[src/rtl/sha256_link_ctrl.sv]
// sha256_link_ctrl: collects 64 UART bytes into a SHA-256 block, starts the core, streams the digest back.
// Optional partial-block idle timeout is compiled in with `define SHA_CTRL_TIMEOUT_EN.
module sha256_link_ctrl #(
    parameter int unsigned BLOCK_BYTES    = 64,
    parameter int unsigned DIGEST_BYTES   = 32,
    parameter int unsigned TIMEOUT_CYCLES = 1_000_000
) (
    input  logic         clk,
    input  logic         rst,
    input  logic         rx_valid,
    input  logic [7:0]   rx_data,
    output logic         core_start,
    output logic [511:0] core_block,
    input  logic         core_done,
    input  logic [255:0] core_digest,
    output logic         tx_start,
    output logic [7:0]   tx_data,
    input  logic         tx_done,
    output logic         busy,
    output logic         err_overrun,
    output logic         err_timeout
);

    typedef enum logic [2:0] {
        S_COLLECT,
        S_START,
        S_WAIT_CORE,
        S_SEND,
        S_SEND_WAIT
    } state_t;

    localparam logic [6:0] LAST_BYTE = 7'(BLOCK_BYTES - 1);
    localparam logic [4:0] LAST_TX   = 5'(DIGEST_BYTES - 1);

    state_t         r_state;
    logic [6:0]     r_byte_cnt;
    logic [4:0]     r_tx_idx;
    logic [511:0]   r_block;
    logic [255:0]   r_digest;
    logic           r_core_start;
    logic           r_tx_start;
    logic [7:0]     r_tx_data;
    logic           r_busy;
    logic           r_err_overrun;

    logic           w_expire;
    logic [6:0]     w_cnt;
    logic [8:0]     w_rx_msb;
    logic [7:0]     w_tx_msb;
    logic [7:0]     w_tx_byte;

    // Block and digest widths are fixed by the core; the idle counter is 20 bits.
    if (BLOCK_BYTES != 64 || DIGEST_BYTES != 32 ||
        TIMEOUT_CYCLES == 0 || TIMEOUT_CYCLES > 1048575) begin : g_bad_cfg
        $error("sha256_link_ctrl: unsupported parameter set");
    end

    // An expiring partial block makes the concurrent byte land in slot 0.
    assign w_cnt     = w_expire ? 7'd0 : r_byte_cnt;
    assign w_rx_msb  = 9'd511 - {w_cnt[5:0], 3'b000};
    assign w_tx_msb  = 8'd255 - {r_tx_idx, 3'b000};
    assign w_tx_byte = r_digest[w_tx_msb -: 8];

`ifdef SHA_CTRL_TIMEOUT_EN
    localparam logic [19:0] IDLE_LIMIT = 20'(TIMEOUT_CYCLES);

    logic [19:0] r_idle;
    logic        r_err_timeout;

    assign w_expire = (r_state == S_COLLECT) && (r_byte_cnt != 7'd0) &&
                      (r_idle == IDLE_LIMIT);

    always_ff @(posedge clk) begin
        if (rst) begin
            r_idle        <= '0;
            r_err_timeout <= 1'b0;
        end else begin
            if (w_expire) begin
                r_err_timeout <= 1'b1;
            end
            if (rx_valid || w_expire || r_state != S_COLLECT ||
                r_byte_cnt == 7'd0) begin
                r_idle <= '0;
            end else begin
                r_idle <= r_idle + 20'd1;
            end
        end
    end

    assign err_timeout = r_err_timeout;
`else
    assign w_expire    = 1'b0;
    assign err_timeout = 1'b0;
`endif

    always_ff @(posedge clk) begin
        if (rst) begin
            r_state       <= S_COLLECT;
            r_byte_cnt    <= '0;
            r_tx_idx      <= '0;
            r_block       <= '0;
            r_digest      <= '0;
            r_core_start  <= 1'b0;
            r_tx_start    <= 1'b0;
            r_tx_data     <= '0;
            r_busy        <= 1'b0;
            r_err_overrun <= 1'b0;
        end else begin
            r_core_start <= 1'b0;
            r_tx_start   <= 1'b0;
            if (rx_valid && r_state != S_COLLECT) begin
                r_err_overrun <= 1'b1;
            end
            unique case (r_state)
                S_COLLECT: begin
                    if (rx_valid) begin
                        r_block[w_rx_msb -: 8] <= rx_data;
                        r_byte_cnt             <= w_cnt + 7'd1;
                        if (w_cnt == LAST_BYTE) begin
                            r_state      <= S_START;
                            r_core_start <= 1'b1;
                            r_busy       <= 1'b1;
                        end
                    end else if (w_expire) begin
                        r_byte_cnt <= 7'd0;
                    end
                end
                S_START: begin
                    r_state <= S_WAIT_CORE;
                end
                S_WAIT_CORE: begin
                    if (core_done) begin
                        r_digest <= core_digest;
                        r_tx_idx <= '0;
                        r_state  <= S_SEND;
                    end
                end
                S_SEND: begin
                    r_tx_data  <= w_tx_byte;
                    r_tx_start <= 1'b1;
                    r_state    <= S_SEND_WAIT;
                end
                S_SEND_WAIT: begin
                    if (tx_done) begin
                        r_tx_idx <= r_tx_idx + 5'd1;
                        if (r_tx_idx == LAST_TX) begin
                            r_state    <= S_COLLECT;
                            r_byte_cnt <= '0;
                            r_busy     <= 1'b0;
                        end else begin
                            r_state <= S_SEND;
                        end
                    end
                end
                default: begin
                    r_state <= S_COLLECT;
                    r_busy  <= 1'b0;
                end
            endcase
        end
    end

    assign core_start  = r_core_start;
    assign core_block  = r_block;
    assign tx_start    = r_tx_start;
    assign tx_data     = r_tx_data;
    assign busy        = r_busy;
    assign err_overrun = r_err_overrun;

endmodule

[config.mk]
export PLATFORM = asap7
export DESIGN_NAME = sha256_link_ctrl
export DESIGN_NICKNAME = d
export VERILOG_FILES = /design/src/rtl/sha256_link_ctrl.sv
export SDC_FILE = /design/constraint.sdc
export NUM_CORES = 2
export LEC_CHECK = 0
export BUFFER_PORTS_ARGS = -buffer_cell BUFx2_ASAP7_75t_R
export CELL_PAD_IN_SITES_DETAIL_PLACEMENT = 1
export CELL_PAD_IN_SITES_GLOBAL_PLACEMENT = 2
export CORE_MARGIN = 2
export CORE_UTILIZATION = 30
export CORNER = TC
export DETAILED_ROUTE_END_ITERATION = 16
export PLACE_DENSITY = 0.7
export REMOVE_ABC_BUFFERS = 1
export SYNTH_ARGS = -nofsm -noshare
export SYNTH_HDL_FRONTEND = slang
export SYNTH_SLANG_ARGS = --single-unit
[constraint.sdc]
# times in ps, capacitances in fF
create_clock -name clk -period 971 [get_ports clk]
set_clock_uncertainty 20 [all_clocks]
set_input_delay 48.55 -clock clk [delete_from_list [all_inputs] [get_ports clk]]
set_output_delay 48.55 -clock clk [all_outputs]
set_load 10 [all_outputs]
[asap7_excerpts/config.mk]
# Excerpt of asap7/config.mk
# A value set with ?= is a default, which the design's own settings replace.
export DONT_USE_CELLS          = *x1p*_ASAP7* *xp*_ASAP7*
export DONT_USE_CELLS          += SDF* ICG*
export IO_PLACER_H             ?= M4
export IO_PLACER_V             ?= M5
export PLACE_DENSITY ?= 0.60
export MIN_ROUTING_LAYER       ?= M2
export MIN_CLK_ROUTING_LAYER   ?= M4
export MAX_ROUTING_LAYER       ?= M7
[asap7_excerpts/tech.lef]
# Excerpt of asap7/lef/asap7_tech_1x_201209.lef
LAYER M1
  TYPE ROUTING ;
  DIRECTION VERTICAL ;
  PITCH 0.036 ;
  WIDTH 0.018 ;
END M1
LAYER M2
  TYPE ROUTING ;
  DIRECTION HORIZONTAL ;
  WIDTH 0.018 ;
  PITCH 0.045 0.036 ;
END M2
LAYER M3
  TYPE ROUTING ;
  DIRECTION VERTICAL ;
  PITCH 0.036 ;
  WIDTH 0.018 ;
END M3
LAYER M4
  TYPE ROUTING ;
  DIRECTION HORIZONTAL ;
  PITCH 0.048 ;
  WIDTH 0.024 ;
END M4
LAYER M5
  TYPE ROUTING ;
  DIRECTION VERTICAL ;
  PITCH 0.048 ;
  WIDTH 0.024 ;
END M5
LAYER M6
  TYPE ROUTING ;
  DIRECTION HORIZONTAL ;
  PITCH 0.064 ;
  WIDTH 0.032 ;
END M6
LAYER M7
  TYPE ROUTING ;
  DIRECTION VERTICAL ;
  PITCH 0.064 ;
  WIDTH 0.032 ;
  TYPE ROUTING ;
  DIRECTION VERTICAL ;
END M7
# Excerpt of asap7/lef/asap7sc7p5t_28_R_1x_220121a.lef
SITE asap7sc7p5t
  CLASS CORE ;
  SIZE 0.054 BY 0.270 ;
END asap7sc7p5t
[asap7_excerpts/setRC.tcl]
# Excerpt of asap7/setRC.tcl
# kohm/um and fF/um, for estimates until the routed wires are extracted.
set_layer_rc -layer M2 -resistance 4.62311E-02 -capacitance 1.84542E-01
set_layer_rc -layer M3 -resistance 3.63251E-02 -capacitance 1.53955E-01
set_layer_rc -layer M4 -resistance 2.03083E-02 -capacitance 1.89434E-01
set_layer_rc -layer M5 -resistance 1.93005E-02 -capacitance 1.71593E-01
set_layer_rc -layer M6 -resistance 1.18619E-02 -capacitance 1.76146E-01
set_layer_rc -layer M7 -resistance 1.25311E-02 -capacitance 1.47030E-01
set_wire_rc -signal -resistance 3.23151E-02 -capacitance 1.73323E-01
set_wire_rc -clock -resistance 5.13971E-02 -capacitance 1.44549E-01
[asap7_excerpts/cells.lib]
/* Parts of the Liberty data used for synthesis and timing (excerpt, values as in the source).
   Cells: for some kinds of gate, the type with the most instances after synthesis. Some cells of
   the worst setup path after synthesis are included. Delay tables are given for some arcs of that
   path. Of an arc's conditions, only those that set its delay on the path are kept. The other
   tables are samples, cut to their first index points. Units and nominal conditions, the same in
   each file, are given once. Other cells, attributes and tables are omitted. */
/* asap7/lib/NLDM/asap7sc7p5t_AO_RVT_TT_nldm_211120.lib.gz */
library (asap7sc7p5t_AO_RVT_TT_nldm_211120) {
  delay_model : table_lookup;
  capacitive_load_unit (1,ff);
  leakage_power_unit : "1pW";
  time_unit : "1ps";
  voltage_unit : "1V";
  nom_temperature : 25;
  nom_voltage : 0.7;
  operating_conditions (PVT_0P7V_25C) {
    process : 1;
    temperature : 25;
    voltage : 0.7;
  }
  cell (AO21x1_ASAP7_75t_R) {
    area : 0.08748;
    leakage_power () {
      value : 121.333;
    }
    pin (Y) {
      direction : output;
      function : "(A1 * A2) + (B)";
    }
    pin (A1) {
      direction : input;
      capacitance : 0.556025;
      rise_capacitance : 0.556025;
      fall_capacitance : 0.547479;
    }
    pin (A2) {
      direction : input;
      capacitance : 0.57002;
      rise_capacitance : 0.57002;
      fall_capacitance : 0.56961;
    }
    pin (B) {
      direction : input;
      capacitance : 0.570737;
      rise_capacitance : 0.56451;
      fall_capacitance : 0.570737;
    }
  }
}
/* asap7/lib/NLDM/asap7sc7p5t_INVBUF_RVT_TT_nldm_220122.lib.gz */
library (asap7sc7p5t_INVBUF_RVT_TT_nldm_211120) {
  cell (BUFx2_ASAP7_75t_R) {
    area : 0.0729;
    leakage_power () {
      value : 136.426;
    }
    pin (Y) {
      direction : output;
      function : "A";
    }
    pin (A) {
      direction : input;
      capacitance : 0.534279;
      rise_capacitance : 0.534279;
      fall_capacitance : 0.53423;
    }
  }
  cell (INVx1_ASAP7_75t_R) {
    area : 0.04374;
    leakage_power () {
      value : 51.1588;
    }
    pin (Y) {
      direction : output;
      function : "!A";
    }
    pin (A) {
      direction : input;
      capacitance : 0.619928;
      rise_capacitance : 0.619928;
      fall_capacitance : 0.619647;
    }
  }
}
/* asap7/lib/NLDM/asap7sc7p5t_OA_RVT_TT_nldm_211120.lib.gz */
library (asap7sc7p5t_OA_RVT_TT_nldm_211120) {
  power_lut_template (power_template_7x7_x1) {
    variable_1 : input_transition_time;
    variable_2 : total_output_net_capacitance;
  }
  cell (OA211x2_ASAP7_75t_R) {
    area : 0.11664;
    leakage_power () {
      value : 158.446;
    }
    pin (Y) {
      direction : output;
      function : "(A1 * B * C) + (A2 * B * C)";
      internal_power () {
        related_pin : "C";
        when : "(!A1 * A2 * B)";
        rise_power (power_template_7x7_x1) {
          index_1 ("5, 10, 20");
          index_2 ("1.44, 2.88, 5.76");
          values ( \
            "0.182451, 0.188444, 0.196101", \
            "0.18054, 0.186668, 0.194851", \
            "0.179179, 0.184837, 0.192528" \
          );
        }
      }
    }
    pin (A1) {
      direction : input;
      capacitance : 0.488092;
      rise_capacitance : 0.483123;
      fall_capacitance : 0.488092;
    }
    pin (A2) {
      direction : input;
      capacitance : 0.516908;
      rise_capacitance : 0.516651;
      fall_capacitance : 0.516908;
    }
    pin (B) {
      direction : input;
      capacitance : 0.393812;
      rise_capacitance : 0.393812;
      fall_capacitance : 0.387549;
    }
    pin (C) {
      direction : input;
      capacitance : 0.404454;
      rise_capacitance : 0.404454;
      fall_capacitance : 0.395856;
    }
  }
}
/* asap7/lib/NLDM/asap7sc7p5t_SEQ_RVT_TT_nldm_220123.lib */
library (asap7sc7p5t_SEQ_RVT_TT_nldm_220123) {
  power_lut_template (passive_power_template_7x1) {
    variable_1 : input_transition_time;
  }
  cell (DFFHQNx1_ASAP7_75t_R) {
    area : 0.2916;
    leakage_power () {
      value : 229.737;
    }
    pin (QN) {
      direction : output;
      function : "IQN";
    }
    pin (CLK) {
      direction : input;
      capacitance : 0.474736;
      rise_capacitance : 0.474467;
      fall_capacitance : 0.474736;
      internal_power () {
        when : "(!D * !QN)";
        fall_power (passive_power_template_7x1) {
          index_1 ("5, 10, 20");
          values ( \
            "0.573837, 0.570405, 0.564506" \
          );
        }
      }
    }
    pin (D) {
      direction : input;
      capacitance : 0.558822;
      rise_capacitance : 0.558822;
      fall_capacitance : 0.555706;
    }
    ff (IQN,IQNN) {
      clocked_on : "CLK";
      next_state : "!D";
    }
  }
}
/* asap7/lib/NLDM/asap7sc7p5t_SIMPLE_RVT_TT_nldm_211120.lib.gz */
library (asap7sc7p5t_SIMPLE_RVT_TT_nldm_211120) {
  lu_table_template (delay_template_7x7_x1) {
    variable_1 : input_net_transition;
    variable_2 : total_output_net_capacitance;
  }
  cell (AND2x4_ASAP7_75t_R) {
    area : 0.1458;
    pin (Y) {
      direction : output;
      function : "(A * B)";
      timing () {
        related_pin : "B";
        timing_sense : positive_unate;
        timing_type : combinational;
        cell_rise (delay_template_7x7_x1) {
          index_1 ("5, 10, 20, 40, 80, 160, 320");
          index_2 ("2.88, 5.76, 11.52, 23.04, 46.08, 92.16, 184.32");
          values ( \
            "18.6756, 22.2682, 28.5449, 40.2857, 63.2685, 109.031, 200.424", \
            "20.1789, 23.7591, 30.0405, 41.7883, 64.7817, 110.548, 201.936", \
            "23.3771, 26.9482, 33.2286, 44.9868, 67.9941, 113.772, 205.17", \
            "28.2726, 31.9331, 38.3142, 50.109, 73.11, 118.879, 210.289", \
            "34.775, 38.4717, 44.768, 56.6828, 79.77, 125.643, 216.998", \
            "43.2358, 47.1337, 53.5716, 65.3114, 88.4222, 134.665, 225.958", \
            "53.4335, 57.8262, 64.5998, 76.3532, 99.2799, 145.099, 236.736" \
          );
        }
      }
    }
    pin (A) {
      direction : input;
      capacitance : 1.02282;
      rise_capacitance : 1.02282;
      fall_capacitance : 1.00014;
    }
    pin (B) {
      direction : input;
      capacitance : 0.986417;
      rise_capacitance : 0.98545;
      fall_capacitance : 0.986417;
    }
  }
  cell (XOR2x2_ASAP7_75t_R) {
    area : 0.16038;
    pin (Y) {
      direction : output;
      function : "(A * !B) + (!A * B)";
      timing () {
        related_pin : "B";
        timing_sense : negative_unate;
        timing_type : combinational;
        when : "A";
        cell_rise (delay_template_7x7_x1) {
          index_1 ("5, 10, 20, 40, 80, 160, 320");
          index_2 ("1.44, 2.88, 5.76, 11.52, 23.04, 46.08, 92.16");
          values ( \
            "32.5345, 36.3248, 42.84, 54.7157, 77.7193, 123.356, 214.509", \
            "34.2749, 38.0655, 44.5554, 56.4433, 79.4343, 125.095, 216.234", \
            "37.7394, 41.5295, 48.0387, 59.902, 82.9035, 128.555, 219.702", \
            "43.6157, 47.4716, 53.9766, 65.8144, 88.7999, 134.452, 225.6", \
            "52.0016, 55.7896, 62.2897, 74.1808, 97.1982, 142.854, 233.986", \
            "63.9462, 67.7605, 74.2719, 86.1931, 109.219, 154.952, 246.014", \
            "81.2097, 85.0174, 91.5746, 103.507, 126.559, 172.199, 263.328" \
          );
        }
      }
    }
    pin (A) {
      direction : input;
      capacitance : 0.920837;
      rise_capacitance : 0.839147;
      fall_capacitance : 0.920837;
    }
    pin (B) {
      direction : input;
      capacitance : 0.972031;
      rise_capacitance : 0.972031;
      fall_capacitance : 0.964337;
    }
  }
}
**Cells and area after synthesis, for the excerpt's cell types**

Instances and area:

| library cell | count | area (um2) |
|---|---|---|
| OA211x2 | 848 | 98.911 |
| DFFHQNx1 | 795 | 231.822 |
| AO21x1 | 627 | 54.850 |
| INVx1 | 625 | 27.338 |
| BUFx2 | 381 | 27.775 |
| XOR2x2 | 1 | 0.160 |
| AND2x4 | 1 | 0.146 |
| other types (29) | 587 | 56.162 |
| all cells | 3865 | 497.163 |

**Worst setup path after synthesis, arc by arc**

No wires, ideal clock.

- Kind: reg2reg
- Clock arrival at the launching flip-flop: 0.0 ps

Arcs:

| library cell | pins | edge in and out | input slew (ps) | load (fF) | arc delay (ps) | output arrival (ps) |
|---|---|---|---|---|---|---|
| DFFHQNx1 | CLK->QN | rise->fall | 0.0 | 0.63 | 43.0 | 43.0 |
| BUFx3 | A->Y | fall->fall | 18.0 | 6.54 | 28.1 | 71.1 |
| OR5x1 | C->Y | fall->fall | 19.2 | 3.68 | 61.1 | 132.2 |
| AO32x1 | A3->Y | fall->fall | 36.7 | 0.63 | 37.8 | 170.0 |
| BUFx3 | A->Y | fall->fall | 11.5 | 4.69 | 23.5 | 193.5 |
| OR5x1 | E->Y | fall->fall | 15.2 | 0.96 | 49.0 | 242.5 |
| XOR2x2 | B->Y | fall->rise | 18.1 | 0.99 | 35.9 | 278.4 |
| AND2x4 | B->Y | rise->rise | 10.9 | 0.56 | 17.6 | 296.0 |

- Arrival: 296.0 ps
- Data required time: 936.5 ps
- Setup slack: 640.5 ps

==> results by group <==
Clock tree
  • CTS Sinks: between 700 and 800
  • CTS Buf Count: between 40 and 50
  • Post-CTS resize count: 0
  • Clock Tree Buf Depth: 3
  • Postcts setup bufs: 0
  • CTS clock-pin slew for the worst setup and hold paths: 17 ps
  • CTS Hold Bufs: ~960
  • H-tree depth: 2
  • Root buf cell: BUFx8
  • Worst-Skew Late Latency: roughly 110 ps
  • CTS tree: done

Final layout
  • Post-Layout Inst Area: about 640 µm²
  • Footprint of the multi-input gates: 209 µm²
  • FILL cells: roughly 10000
  • Total inserted antenna cells: 0
  • Final #Nets: approximately 5700
  • Register Area: 232 µm²
  • Share of cells above drive strength 1: 0.536
  • Area growth syn-to-layout: 28.8%

Global route
  • Largest net degree at the start of global routing: between 200 and 250
  • Grt ovf: 0
  • First-pass GRT wire length: between 20000 and 30000 µm
  • Vias in the first global route: 38907
  • Global Route Usage Sum: 0.110

Yosys
  • Synth area leader: DFFHQNx1
  • Top-area cell type share of the netlist area: 0.466
  • Synth Instances: slightly below 4000
  • Primary FF master, synth: DFFHQNx1
  • Post-Syn Area per Cell: ~0.13 µm²
  • #FFs+latches synth: around 800
  • Most common cell in the netlist: OA211x2
  • Synth warnings: 1
  • Synth cell count leaders: OA211x2 (848), DFFHQNx1 (795), AO21x1 (627)
  • Post-synth cell types: 36
  • Synthesized area: 497 µm²
  • Top cells by area, synth: DFFHQNx1 (47%), OA211x2 (20%), AO21x1 (11%), NAND2x1 (6.4%), BUFx2 (5.6%)
  • Seq/Total Area, Yosys: 0.466
  • Post-synth ARST share: 0

Setup path
  • Reg2reg end: r_digest[149]$_SDFFE_PP0P_
  • Worst R2R Setup Slack: between 300 and 400 ps
  • Crit Path Category: register to register
  • Setup crit start: r_state[1]$_SDFFE_PP0P_
  • Crit. End Element: register
  • Worst R2R Start: r_state[1]$_SDFFE_PP0P_
  • CP Data Arrival Time: a little under 700 ps
  • Worst-path fanout max: between 100 and 150
  • CP startpoint kind: register
  • Worst Path Required: 1048 ps
  • Cells on worst reg2reg path: 7

Floorplanning
  • Die width: ~45 µm
  • Die area: between 1500 and 2000 µm²
  • Placeable Area: about 1600 µm²
  • Die Y: around 45 µm
  • Io pins: about 800
  • Initial Util: 0.302
  • Row cnt: 150

Drt
  • Vias: around 44000
  • Via density: 7.62
  • Iteration-0 DRC Markers: 1219
  • Routed len/inst: 3.42 µm
  • Post-route ant nets: 0
  • Drt total wl: between 15000 and 20000 µm
  • DRC errors left: 0
  • Drt first pass iters: 6

STA
  • Setup_tns: 0 ps
  • RSZ-0062 raised after global routing: no
  • Slew Limit Fails: ~220
  • Min Tclk post-route: approximately 600 ps
  • Worst slew pin tran: around 380 ps
  • Final hold viol count: 0
  • Setup violators final: 0
  • Hold_ws: approximately 7.4 ps
  • Achievable frequency: 1.67 GHz
  • Slew Limit Headroom: -0.182
  • Final Cycle Share: 0.617

Power
  • Design Power: 1.94 mW
  • LEAKAGE: between 600 and 700 nW
  • Power per cell area: ~3000 nW/µm²
  • VDD IR max: about 0.0013 V

Min path
  • Critical hold path startpoint: core_digest[24]
  • Hold Crit Class: primary input to register
  • Worst Hold Depth: 5
  • Worst Hold Path EP: r_digest[24]$_SDFFE_PP0P_

Job
  • Max cap viols: 0

Placement
  • Detail Placement HPWL: about 12000 µm
  • RD Place Congestion: ~0.6
  • Placed instance area: 542 µm²
  • Port bufs: about 800

Status
  • Status: finished, violations left
  • Failing checks: slew limit
## stage by stage
| stage | utilization | instances | setup slack (ps) |
|---|---|---|---|
| after floorplan | - | 3470 | -972 |
| after global placement | 0.330 | 4684 | 445 |
| after detailed placement | 0.330 | 4684 | 441 |
| after CTS | 0.385 | 5728 | 431 |
| after global routing | 0.389 | 5812 | 373 |
| final | 0.389 | 5812 | 372 |
## metal layers
layer / track usage / routed length, µm
M2: 0.247 / 7490
M3: 0.212 / 9100
M6: 0 / 0
M5: 0.0198 / 642
M7: 0 / 0
M4: 0.0613 / 2670
## power by group
part | total (mW) | internal, mW | switching (mW)
clock | 0.817 | 0.435 | 0.382
sequential | 0.976 | 0.974 | 0.00137
combinational | 0.150 | 0.0661 | 0.0835
## cells in the final DEF, fill, tap and decap left out, drive strengths merged
cell,count
BUF,1953
OA211,848
DFFHQN,795
INV,634
AO21,627
NAND2,377
AND2,38
AND3,22
OR4,17
OR3,15
OR5,13
OAI21,13
OA21,11
AO33,10
OR2,9
AND4,7
AO32,7
AOI21,6
AO222,6
XNOR2,5
NOR2,4
CKINVDC,4
NOR3,3
AND5,3
AO22,3
OA33,2
NAND3,1
AOI211,1
XOR2,1
TIELO,1
## sequential cells by signal, summed over array words and instances, names as in the netlist
signal       count
r_digest       256
tx_start         1
err_overrun      1
busy             1
r_tx_idx         5
core_block     512
r_byte_cnt       7
r_state          3
core_start       1
tx_data          8
## worst max-delay path, cell delays in order, from the launching register on
cell	delay, ps
DFFHQNx1	79
INVx1	23
AND3x1	86
NAND2x1	35
BUFx6f	42
BUFx10	53
OA211x2	92
BUFx2	23
## cells by family after synthesis
family | share of synthesized area
other | 0.0000880
and+or+nand+nor | 0.0937
xor gates and xnor gates | 0.00196
buffers and inverters | 0.114
AOI/OAI and AO/OA | 0.324
DFF | 0.466
## layout make-up
type,count,area share
Sequential cell,795,0.362
Multi-Input combinational cell,2049,0.326
Timing Repair Buffer,1877,0.217
Inverter,625,0.0428
Clock buffer,76,0.0308
Tap cell,376,0.0171
Clock inverter,13,0.00374
Tie cell,1,0.0000683
## how the worst max path moves through the flow
stage                                            end  slack [ps]
after floorplan             r_tx_idx[1]$_SDFFE_PP0P_        -972
after global placement       tx_data[1]$_SDFFE_PP0P_         445
after detailed placement     tx_data[1]$_SDFFE_PP0P_         441
after CTS                    tx_data[1]$_SDFFE_PP0P_         431
after global routing      r_digest[149]$_SDFFE_PP0P_         373
final                     r_digest[149]$_SDFFE_PP0P_         372
Power figures use the tool's default switching activity.
